===== src/rtl/eval_pkg.sv =====
// Shared types and constants for the evaluation dispatcher and its frame FIFO.
package eval_pkg;

    localparam int unsigned DropCntW = 16;

    typedef enum logic [1:0] {
        StIdle,
        StStart,
        StWait
    } state_e;

    function automatic int unsigned frame_width(input int unsigned nch, input int unsigned iw,
                                                input int unsigned p);
        return nch * (iw + p);
    endfunction

endpackage


===== src/rtl/eval_frame_fifo.sv =====
// Synchronous frame FIFO; Depth must be a power of two so the pointers wrap naturally.
module eval_frame_fifo #(
    parameter int unsigned DataW = 8,
    parameter int unsigned Depth = 4
) (
    input  logic                       clk,
    input  logic                       rst,
    input  logic                       push_i,
    input  logic                       pop_i,
    input  logic [DataW-1:0]           wdata_i,
    output logic [DataW-1:0]           rdata_o,
    output logic                       full_o,
    output logic                       empty_o,
    output logic [$clog2(Depth+1)-1:0] level_o
);

    localparam int unsigned AddrW  = $clog2(Depth);
    localparam int unsigned LevelW = $clog2(Depth + 1);

    logic [DataW-1:0]  mem_q [Depth];
    logic [AddrW-1:0]  wr_ptr_q, wr_ptr_d;
    logic [AddrW-1:0]  rd_ptr_q, rd_ptr_d;
    logic [LevelW-1:0] level_q, level_d;
    logic              do_push, do_pop;

    assign full_o  = (level_q == LevelW'(Depth));
    assign empty_o = (level_q == '0);
    assign do_push = push_i & ~full_o;
    assign do_pop  = pop_i & ~empty_o;

    always_comb begin
        wr_ptr_d = wr_ptr_q;
        rd_ptr_d = rd_ptr_q;
        level_d  = level_q;
        if (do_push) wr_ptr_d = wr_ptr_q + AddrW'(1);
        if (do_pop)  rd_ptr_d = rd_ptr_q + AddrW'(1);
        if (do_push && !do_pop)      level_d = level_q + LevelW'(1);
        else if (!do_push && do_pop) level_d = level_q - LevelW'(1);
    end

    always_ff @(posedge clk) begin
        if (rst) begin
            wr_ptr_q <= '0;
            rd_ptr_q <= '0;
            level_q  <= '0;
        end else begin
            wr_ptr_q <= wr_ptr_d;
            rd_ptr_q <= rd_ptr_d;
            level_q  <= level_d;
        end
    end

    always_ff @(posedge clk) begin
        if (do_push) mem_q[wr_ptr_q] <= wdata_i;
    end

    assign rdata_o = mem_q[rd_ptr_q];
    assign level_o = level_q;

endmodule


===== src/rtl/eval_dispatch.sv =====
// Buffers complex frames and hands them one at a time to a downstream evaluator,
// with zero-frame filtering, drop counting and a watchdog on the evaluator.
module eval_dispatch
    import eval_pkg::*;
#(
    parameter int unsigned P       = 22,
    parameter int unsigned IW      = 3,
    parameter int unsigned NCH     = 6,
    parameter int unsigned DEPTH   = 4,
    parameter int unsigned TIMEOUT = 1023,
    localparam int unsigned W      = frame_width(NCH, IW, P)
) (
    input  logic                       clk,
    input  logic                       rst,
    input  logic                       in_valid_i,
    output logic                       in_ready_o,
    input  logic [W-1:0]               cur_data_real_i,
    input  logic [W-1:0]               cur_data_imag_i,
    input  logic                       skip_zero_i,
    input  logic                       eval_done_i,
    output logic [W-1:0]               cur_data_real_o,
    output logic [W-1:0]               cur_data_imag_o,
    output logic                       eval_start_o,
    output logic                       eval_busy_o,
    output logic [$clog2(DEPTH+1)-1:0] fifo_level_o,
    output logic [DropCntW-1:0]        drop_cnt_o,
    output logic                       timeout_o
);

    localparam int unsigned WdW = (TIMEOUT > 1) ? $clog2(TIMEOUT + 1) : 1;
    localparam logic [WdW-1:0] WdLast = WdW'((TIMEOUT > 0) ? TIMEOUT - 1 : 0);

    state_e              state_q, state_d;
    logic [WdW-1:0]      wd_cnt_q, wd_cnt_d;
    logic [W-1:0]        real_q, real_d, imag_q, imag_d;
    logic                timeout_q, timeout_d;
    logic [DropCntW-1:0] drop_q, drop_d;
    logic                fifo_full, fifo_empty;
    logic                accept, frame_nonzero, push, pop;
    logic [2*W-1:0]      head;

    // Ready looks only at registered full, so a pop never frees a slot in the same cycle.
    assign in_ready_o    = ~fifo_full & ~rst;
    assign accept        = in_valid_i & in_ready_o;
    assign frame_nonzero = (cur_data_real_i != '0) && (cur_data_imag_i != '0);
    assign push          = accept & (~skip_zero_i | frame_nonzero);
    assign pop           = (state_q == StIdle) & ~fifo_empty;

    eval_frame_fifo #(
        .DataW (2 * W),
        .Depth (DEPTH)
    ) u_fifo (
        .clk     (clk),
        .rst     (rst),
        .push_i  (push),
        .pop_i   (pop),
        .wdata_i ({cur_data_imag_i, cur_data_real_i}),
        .rdata_o (head),
        .full_o  (fifo_full),
        .empty_o (fifo_empty),
        .level_o (fifo_level_o)
    );

    always_comb begin
        drop_d = drop_q;
        if (in_valid_i && !in_ready_o && !rst && drop_q != '1) drop_d = drop_q + DropCntW'(1);
    end

    always_comb begin
        state_d   = state_q;
        wd_cnt_d  = wd_cnt_q;
        real_d    = real_q;
        imag_d    = imag_q;
        timeout_d = 1'b0;
        unique case (state_q)
            StIdle: begin
                if (pop) begin
                    real_d  = head[W-1:0];
                    imag_d  = head[2*W-1:W];
                    state_d = StStart;
                end
            end
            StStart: begin
                wd_cnt_d = '0;
                state_d  = eval_done_i ? StIdle : StWait;
            end
            StWait: begin
                // Done takes priority over a watchdog expiry on the same edge.
                if (eval_done_i) begin
                    state_d = StIdle;
                end else if (TIMEOUT != 0 && wd_cnt_q == WdLast) begin
                    state_d   = StIdle;
                    timeout_d = 1'b1;
                end else begin
                    wd_cnt_d = wd_cnt_q + WdW'(1);
                end
            end
            default: state_d = StIdle;
        endcase
    end

    always_ff @(posedge clk) begin
        if (rst) begin
            state_q   <= StIdle;
            wd_cnt_q  <= '0;
            real_q    <= '0;
            imag_q    <= '0;
            timeout_q <= 1'b0;
            drop_q    <= '0;
        end else begin
            state_q   <= state_d;
            wd_cnt_q  <= wd_cnt_d;
            real_q    <= real_d;
            imag_q    <= imag_d;
            timeout_q <= timeout_d;
            drop_q    <= drop_d;
        end
    end

    assign cur_data_real_o = real_q;
    assign cur_data_imag_o = imag_q;
    assign eval_start_o    = (state_q == StStart);
    assign eval_busy_o     = (state_q != StIdle);
    assign timeout_o       = timeout_q;
    assign drop_cnt_o      = drop_q;

endmodule


===== config.mk =====
export PLATFORM = asap7
export DESIGN_NAME = eval_dispatch
export DESIGN_NICKNAME = d
export VERILOG_FILES = /design/src/rtl/eval_pkg.sv /design/src/rtl/eval_frame_fifo.sv /design/src/rtl/eval_dispatch.sv
export SDC_FILE = /design/constraint.sdc
export NUM_CORES = 1
export LEC_CHECK = 0
export BUFFER_PORTS_ARGS = -buffer_cell BUFx2_ASAP7_75t_R
export CAP_MARGIN = 0
export CELL_PAD_IN_SITES_DETAIL_PLACEMENT = 1
export CELL_PAD_IN_SITES_GLOBAL_PLACEMENT = 1
export CORE_UTILIZATION = 52
export CORNER = TC
export CTS_CLUSTER_SIZE = 10
export DETAILED_ROUTE_END_ITERATION = 12
export GPL_TIMING_DRIVEN = 1
export PLACE_DENSITY_LB_ADDON = 0.08
export SKIP_LAST_GASP = 1
export SYNTH_ARGS = -nofsm -noshare
export SYNTH_HDL_FRONTEND = slang
export SYNTH_SLANG_ARGS = --single-unit

===== constraint.sdc =====
# times in ps, capacitances in fF
create_clock -name clk -period 960 [get_ports clk]
set_input_delay 96 -clock clk [delete_from_list [all_inputs] [get_ports clk]]
set_output_delay 96 -clock clk [all_outputs]
set_load 1 [all_outputs]

Word-level counts from Yosys, hierarchy flattened
Memory sizes are Yosys's and may differ from the RTL's. A register that Yosys moved wholly into a read port is not among the register bits.
Cells that the tools add are included.
{"block": "word_totals", "ram_bits": 1200, "memories": 1, "input_bits": 305, "regBits": 36, "out_inout_bits": 323}
{"block": "classes", "n_mux": 13, "eq_ne": 9, "n_reduce_logical": 21, "addsub": 6, "n_bitwise": 12}
{"name": "u_fifo.mem_q", "depth": 4, "word_bits": 300, "rd": 1, "rd_clocked_by_memory_dff": 1, "wr": 1, "line": "eval_frame_fifo.sv:20", "rtl": "logic [DataW-1:0] mem_q [Depth];"}
{"cell": "$reduce_bool A150 Y1", "count": 2}
{"cell": "$mux W10", "count": 2}
{"cell": "$pmux W10 S2", "count": 1}
{"cell": "$add A16 B1 Y16 const B", "count": 1}
{"cell": "$ne A16 B16 Y1 const B", "count": 1}
{"cell": "$add A10 B1 Y10 const B", "count": 1}
{"cell": "$eq A10 B10 Y1 const B", "count": 1}
{"cell": "$mux W2", "count": 4}
{"cell": "$and A1 B1 Y1", "count": 6}
{"cell": "$logic_and A1 B1 Y1", "count": 6}
{"cell": "$mux W3", "count": 2}
{"cell": "$pmux W2 S3", "count": 1}
{"cell": "$reduce_bool A2 Y1", "count": 3}
{"cell": "$not A1 Y1", "count": 5}
{"cell": "$add A2 B1 Y2 const B", "count": 2}
{"cell": "$logic_not A1 Y1", "count": 4}
{"cell": "$ne A2 B2 Y1 const B", "count": 2}
{"cell": "$reduce_and A2 Y1", "count": 2}
{"cell": "$add A3 B1 Y3 const B", "count": 1}
{"cell": "$eq A3 B3 Y1 const B", "count": 1}
{"cell": "$logic_not A3 Y1", "count": 1}
{"cell": "$mux W1", "count": 3}
{"cell": "$ne A3 B3 Y1 const B", "count": 1}
{"cell": "$reduce_and A3 Y1", "count": 1}
{"cell": "other kinds (7)", "count": 7}

Longest topological paths before layout
Gate-level depths: netlist of run 1.
{"block": "depth", "ltp_word": 10, "mapped_depth": 11, "ltp_nobuf": 8}

Cells and area by module
Synthesis of run 1 repeated with hierarchy kept, for this count alone.
{"block": "unflattened", "cells_unflattened": 8473, "area_unflattened_um2": 1009.636}
{"module": "eval_frame_fifo", "seq_area_each_um2": 352.544, "cells_per_inst": 6892, "area_each_um2": 808.286, "n_inst": 1}
{"module": "eval_dispatch", "seq_area_each_um2": 95.936, "cells_per_inst": 1581, "area_each_um2": 201.350, "n_inst": 1}

Worst setup path before layout of run 1
Ideal clock, no wire load.
{"block": "synth_path", "path_type": "input to register", "from": "input port cur_data_imag_i[66]", "to": "memory u_fifo.mem_q[0][100] (netlist bit)", "arrival_time_ps": 428.0, "setup_slack_ps": 514.8, "stages": 11, "cell_sequence": "OR4x1 OR5x1 OR5x1 OR4x1 OR3x2 AND4x1 BUFx6f BUFx12f BUFx12f NOR2x1 AO21x2"}
{"block": "synth_between", "elab_chain_len": 7}
{"element": "start: declaration", "line": "eval_dispatch.sv:18", "rtl": "input logic [W-1:0] cur_data_imag_i,"}
{"element": "$reduce_bool A150 Y1", "line": "eval_dispatch.sv:45", "rtl": "assign frame_nonzero = (cur_data_real_i != '0) && (cur_data_imag_i != '0);"}
{"element": "$logic_and A1 B1 Y1", "line": "eval_dispatch.sv:45"}
{"element": "$or A1 B1 Y1", "line": "eval_dispatch.sv:46", "rtl": "assign push = accept & (~skip_zero_i | frame_nonzero);"}
{"element": "$and A1 B1 Y1", "line": "eval_dispatch.sv:46"}
{"element": "$and A1 B1 Y1", "line": "eval_frame_fifo.sv:28", "rtl": "assign do_push = push_i & ~full_o;"}
{"element": "$mux W1", "line": "eval_frame_fifo.sv:54", "rtl": "if (do_push) mem_q[wr_ptr_q] <= wdata_i;"}
{"element": "$mux W1 (not written as such)", "line": "eval_frame_fifo.sv:54"}
{"element": "end: declaration", "line": "eval_frame_fifo.sv:20"}
Every way passes these cells.

Worst setup path after layout of run 1
{"block": "layout_path", "from": "input port cur_data_imag_i[116]", "to": "memory u_fifo.mem_q[1][70] (netlist bit)"}
The elaborated chain is that of the path after synthesis.

==> results of run 1 <==
==> stage by stage <==
| stage | cells | instance area [µm²] | util | hold slack (ps) | worst slack [ps] |
|---|---|---|---|---|---|
| 2_1_floorplan | 7465 | 995 | - | 57.0 | 515 |
| 3_3_place_gp | 7980 | 991 | 0.522 | 58.5 | 322 |
| 3_5_place_dp | 7980 | 991 | 0.522 | 59.7 | 325 |
| 4_1_cts | 8410 | 1090 | 0.573 | 0.00797 | 426 |
| 5_1_grt | 8420 | 1090 | 0.575 | 7.20 | 332 |
| 6_report | 8420 | 1090 | 0.575 | 18.9 | 336 |
==> cell usage after synthesis, drive strengths merged <==
master,number,area [µm²]
AND2,38,3.32
NAND2,734,64.2
BUF,571,69.6
AND4,146,14.9
OR3,176,15.4
OR5,34,3.97
OAI21,23,2.68
OR4,63,6.43
NOR3,1,0.160
OA31,1,0.219
NAND3,1,0.160
XOR2,4,0.642
AO32,1,0.117
AND3,15,1.31
OR2,4,0.350
OA21,162,16.5
NOR2,1207,106
XNOR2,8,1.28
OA211,587,68.5
INV,779,34.1
DFFHQN,1536,448
AO21,1370,137
AOI21,3,0.350
AOI22,1,0.146
==> area by class of cell <==
class,count,area [µm²]
multi-input combinational,4579,444
clock inverter,7,1.41
inverter,779,34.2
tap,403,11.8
timing repair buffer,922,74.7
clock buffer,194,79.3
fill,12864,806
sequential,1536,448
==> kinds of logic after synthesis <==
logic type             Yosys count  synth area share
AO/OA/AOI/OAI                 2148             0.227
AND/OR/NAND/NOR               2419             0.217
flip-flops                    1536             0.450
buffers and inverters         1350             0.104
XOR/XNOR                        12           0.00193
==> path summary, 6_finish.rpt <==
check / cells after the start / start / to / slack, ps
max reg2reg: 6 / u_fifo.rd_ptr_q[1]$_SDFFE_PP0P_ / cur_data_imag_o[127]$_SDFFE_PP0P_ / 384
min reg2reg: 1 / drop_cnt_o[15]$_SDFFE_PP0P_ / drop_cnt_o[15]$_SDFFE_PP0P_ / 59
min: 2 / cur_data_real_i[65] / u_fifo.mem_q[1][65]$_DFFE_PP_ / 19
max: 12 / cur_data_imag_i[116] / u_fifo.mem_q[1][70]$_DFFE_PP_ / 336
==> placed cells by master, fill, tap and decap left out, types with 3 or more instances in the layout <==
cell	Yosys	routed
AOI21x1	3	3
BUFx2	303	871
OA211x2	587	587
AND3x1	15	15
AND2x2	38	38
BUFx10	0	15
AND4x2	1	4
OR5x1	34	34
NOR2x1	1207	1207
NAND2x1	734	734
XOR2x2	4	4
BUFx24	0	188
BUFx6f	16	22
OR4x1	63	63
DFFHQNx1	1536	1534
AO21x1	181	180
AND4x1	145	142
OR3x1	175	175
AO21x2	1189	1190
INVx1	779	777
OA21x2	162	162
INVx8	0	4
OR2x2	4	4
BUFx3	120	19
OAI21x1	23	23
XNOR2x2	8	8
==> sequential cells by signal, summed over array words and instances (netlist names) <==
name,cells
u_fifo.mem_q,1200
cur_data_imag_o,150
cur_data_real_o,150
drop_cnt_o,16
wd_cnt_q,10
u_fifo.level_o,3
state_q,2
u_fifo.rd_ptr_q,2
u_fifo.wr_ptr_q,2
timeout_o,1
==> power by group <==
| part | leakage (µW) | total, µW | internal [µW] | switching, µW |
|---|---|---|---|---|
| Combinational | 0.522 | 2570 | 1380 | 1190 |
| Clock | 0.131 | 2650 | 1870 | 776 |
| Sequential | 0.347 | 3280 | 2900 | 380 |
==> layer usage <==
layer,part of all wire,routed length (µm),GRT usage,up-vias
M3,0.48,11400,0.271,3187
M6,0,0,0,0
M4,0.091,2190,0.0352,653
M2,0.40,9520,0.313,37586
M5,0.035,850,0.0335,2
M7,0,0,0,-
M1,-,-,-,25571
==> what timing repair did <==
action	in CTS	in global routing
hold buffers	229	0
hold endpoints to repair	821	0
setup buffers	0	0
==> flow_metrics.tcl, run 1 <==
set metrics [dict create \
    endpoint_kind "register" \
    routabilityCongestion 0.561 \
    tightest_slew_ps 328 \
    slew_headroom -0.0235 \
    die_y_um 45.7 \
    grt_pass1_wl_mm 35.6 \
    skew_ps 16.0 \
    dpl.hpwl_mm 14.5 \
    syn_inst 7465 \
    rsz0062_at_grt "false" \
    violations "max-slew violations" \
    finalWirelength_mm 23.9 \
    max_freq_ghz 1.60 \
    setup_viol 0 \
    min_path_type "in -> reg" \
    synth_cell_type_count 30 \
    grt_overflow 0 \
    die_width_um 45.7 \
    crit_path_cell_trace "BUFx2 -> BUFx2 -> OR4x1 -> OR5x1 -> OR5x1 -> OR4x1 -> OR3x2 -> AND4x2 -> BUFx10 -> BUFx24 -> BUFx6f -> AO21x2" \
    drc 0 \
    ios 628 \
    drt_first_pass_iters 4 \
    cts_buffers 171 \
    avgSynthCellArea_um2 0.133 \
    cts_buffer_depth 3 \
    ant_nets 0 \
    slew_viol_final 13 \
    maxCapViolCount 0 \
    crit_required_ps 1057 \
    n_antenna_cell 0 \
    grt_pass1_vias 62469 \
    cp.buffers_inverters 5 \
    grt_use_total 0.133 \
    fin_crit_ps 624 \
    path_clk_slew_ps 11 \
    status "complete, but fails checks" \
    wire_per_inst_um 2.84 \
    cts_root_buf "BUFx16f" \
    clock-sinks 1536 \
    ir_drop_mv 3.92 \
    leakagePower_uw 1.00 \
    dr.first_iter.drc_count 1475 \
    initial_utilization 0.524 \
    cellPowerDensity_mw_per_mm2 7770 \
    dieArea_mm2 0.00209 \
    crit_family "simple AND/OR/NAND/NOR gates" \
    cts_tree "built" \
    drive_gt1_frac 0.390 \
    startpoint_type "input port" \
    syn_to_final_growth_pct 9.83 \
    viasPerCell 7.96 \
    htree_levels 4 \
    cts_resized 0 \
    max_stage_delay_ps 61 \
    post-route-period-util 0.650 \
    synth-seq-cells 1536 \
    power_uw 8490 \
    final_nets 8294 \
    grt_max_degree 145 \
    numPortBuffers 627 \
    crit_type "in -> reg" \
    syn_nets 7770 \
    path_max_fanout 88 \
    final_hold_viol_count 0 \
    cp_slowest_cell "AO21x2" \
    yosysSeqAreaShare 0.450 \
    clk-insertion-delay-late_ps 116 \
    coreArea_mm2 0.00190 \
    finalSetupTns_ps 0 \
    yosysWarnings 1 \
    syn-cell-area_um2 995 \
    num_vias 66999 \
    crit_arrival_ps 720 \
    rows 161 \
]
Note: power is estimated with default switching activity, not from simulation.
==> run 2, diff against run 1 <==
CORE_UTILIZATION = 44   (was 52)
clock period = 552 ps   (was 960 ps; I/O delays follow)
==> run 2 against run 1 <==
Effect of this change: the run now ends clean; via count grew 7.7%; sequential share of layout area is 2.9 points lower; worst hold slack gained 3.5 ps; core utilization shrank 5.2 points; global-route usage down 0.57 points; count of clock-buffer cells in the layout shrank 1; critical endpoint is now u_fifo.mem_q[0][188]$_DFFE_PP_.
==> flow_metrics.tcl, run 2 (same netlist as run 1, synthesis figures left out) <==
set metrics [dict create \
    maxCapViolCount 0 \
    cts_tree "built" \
    slew_viol_final 0 \
    routabilityCongestion 0.563 \
    regMostFlops "u_fifo.mem_q" \
    power_frac_comb 0.319 \
    path_clk_slew_ps 11 \
    post-route-period-util 0.904 \
    largest_reg_flops 1200 \
    wire_per_inst_um 2.81 \
    n_antenna_cell 0 \
    final_hold_viol_count 0 \
    tightest_slew_ps 271 \
    initial_utilization 0.443 \
    rsz0062_at_grt "false" \
    endpoint_kind "register" \
    grt_overflow 0 \
    min_path_type "in -> reg" \
    instances_no_fill 9564 \
    grt_use_total 0.128 \
    syn_to_final_growth_pct 18.1 \
    drc 0 \
    clock-sinks 1536 \
    p_int_uw 10900 \
    path_max_fanout 73 \
    grt_pass1_vias 68052 \
    skew_ps 15.1 \
    grt_pass1_wl_mm 39.4 \
    drive_gt1_frac 0.464 \
    ir_drop_mv 5.24 \
    layout_commonest_cell "BUFx2" \
    status "finished, final reports clean" \
    slew_headroom 0.154 \
    ios 628 \
    coreArea_mm2 0.00225 \
    rows 175 \
    multi_input_area_um2 444 \
    sw_frac_of_total 0.281 \
    dpl.hpwl_mm 16.3 \
    placed_area_mm2 0.00100 \
    viasPerCell 7.55 \
    die_width_um 49.6 \
    finalInstanceArea_mm2 0.00118 \
    cts_buffer_depth 3 \
    grt_max_degree 130 \
    finalWirelength_mm 26.9 \
    drt_first_pass_iters 4 \
    setup_viol 0 \
    pwr-share-clk 0.304 \
    mostFrequentLayoutCells "BUFx2, DFFHQNx1, NOR2x1" \
    utilization 0.523 \
    crit_arrival_ps 594 \
    leakagePower_uw 1.09 \
    seq_area_um2 448 \
    crit_required_ps 646 \
    fin_crit_ps 499 \
    max_freq_ghz 2.00 \
    num_vias 72167 \
    htree_levels 4 \
    p_switching_uw 4240 \
    finalSetupTns_ps 0 \
    cts_root_buf "BUFx16f" \
    startpoint_type "input port" \
    crit_type "in -> reg" \
    place_inst 8124 \
    final_nets 9404 \
    cts_buffers 171 \
    dr.first_iter.drc_count 1308 \
    cellPowerDensity_mw_per_mm2 12800 \
    ant_nets 0 \
    numPortBuffers 627 \
    fill_cells 15079 \
    die_y_um 49.6 \
    clk-insertion-delay-late_ps 116 \
    dieArea_mm2 0.00246 \
    seq_power_share 0.377 \
]
run 2: layout make-up:
class	instances	area share
Inverter	779	0.0291
Multi-Input combinational cell	4579	0.377
Clock buffer	193	0.0665
Clock inverter	7	0.00155
Sequential cell	1536	0.381
Tap cell	438	0.0109
Timing Repair Buffer	2032	0.134
run 2: final timing paths:
| path | from | endpoint | cells after the start | slack, ps |
|---|---|---|---|---|
| worst max-delay path | cur_data_imag_i[9] | u_fifo.mem_q[0][188]$_DFFE_PP_ | 15 | 53 |
| worst min-delay path | cur_data_real_i[13] | u_fifo.mem_q[2][13]$_DFFE_PP_ | 4 | 22 |
| worst max register to register | u_fifo.level_o[0]$_SDFFE_PP0P_ | u_fifo.mem_q[0][188]$_DFFE_PP_ | 9 | 101 |
| worst min register to register | drop_cnt_o[15]$_SDFFE_PP0P_ | drop_cnt_o[15]$_SDFFE_PP0P_ | 1 | 59 |
run 2: worst max-delay path: stages:
cell	delay, ps
BUFx2	15
BUFx2	17
BUFx2	17
BUFx2	20
OR4x1	49
OR5x1	61
OR4x1	51
OR4x1	39
OR3x2	45
AND4x2	31
BUFx6f	28
BUFx10	37
NOR2x1	26
AO21x2	23
BUFx2	18
run 2: power by group through the flow:
stage | logic [µW] | registers [µW] | clock network [µW]
after global routing | 5060 | 5740 | 4730
after floorplan | 3730 | 5700 | 0
after global placement | 4460 | 5760 | 0
after CTS | 4820 | 5690 | 4610
final | 4820 | 5690 | 4580
after detailed placement | 4490 | 5770 | 0
run 2: layer usage:
metal	share of wire	track usage	vias up	routed length [µm]
M6	0.00015	0	0	4
M4	0.081	0.0283	626	2170
M2	0.40	0.299	40438	10800
M5	0.028	0.0243	6	745
M3	0.49	0.269	3307	13200
M7	0	0	-	0
M1	-	-	27790	-
run 2: what timing repair did:
action / 4_1_cts / 5_1_grt
endpoints found under the setup margin: 0 / 0
setup buffers: 0 / 0
endpoints found under the hold margin: 1209 / 0
hold buffers: 1240 / 0
resized for setup: 0 / 0
run 2: stage by stage:
step | worst slack, ps | hold slack (ps) | power [µW]
global route | 54.4 | 9.66 | 15500
CTS | 101 | 0.0804 | 15100
global placement | 30.7 | 58.9 | 10200
floorplan | 148 | 57.0 | 9430
finish | 52.7 | 22.4 | 15100
detailed placement | 26.0 | 60.1 | 10300
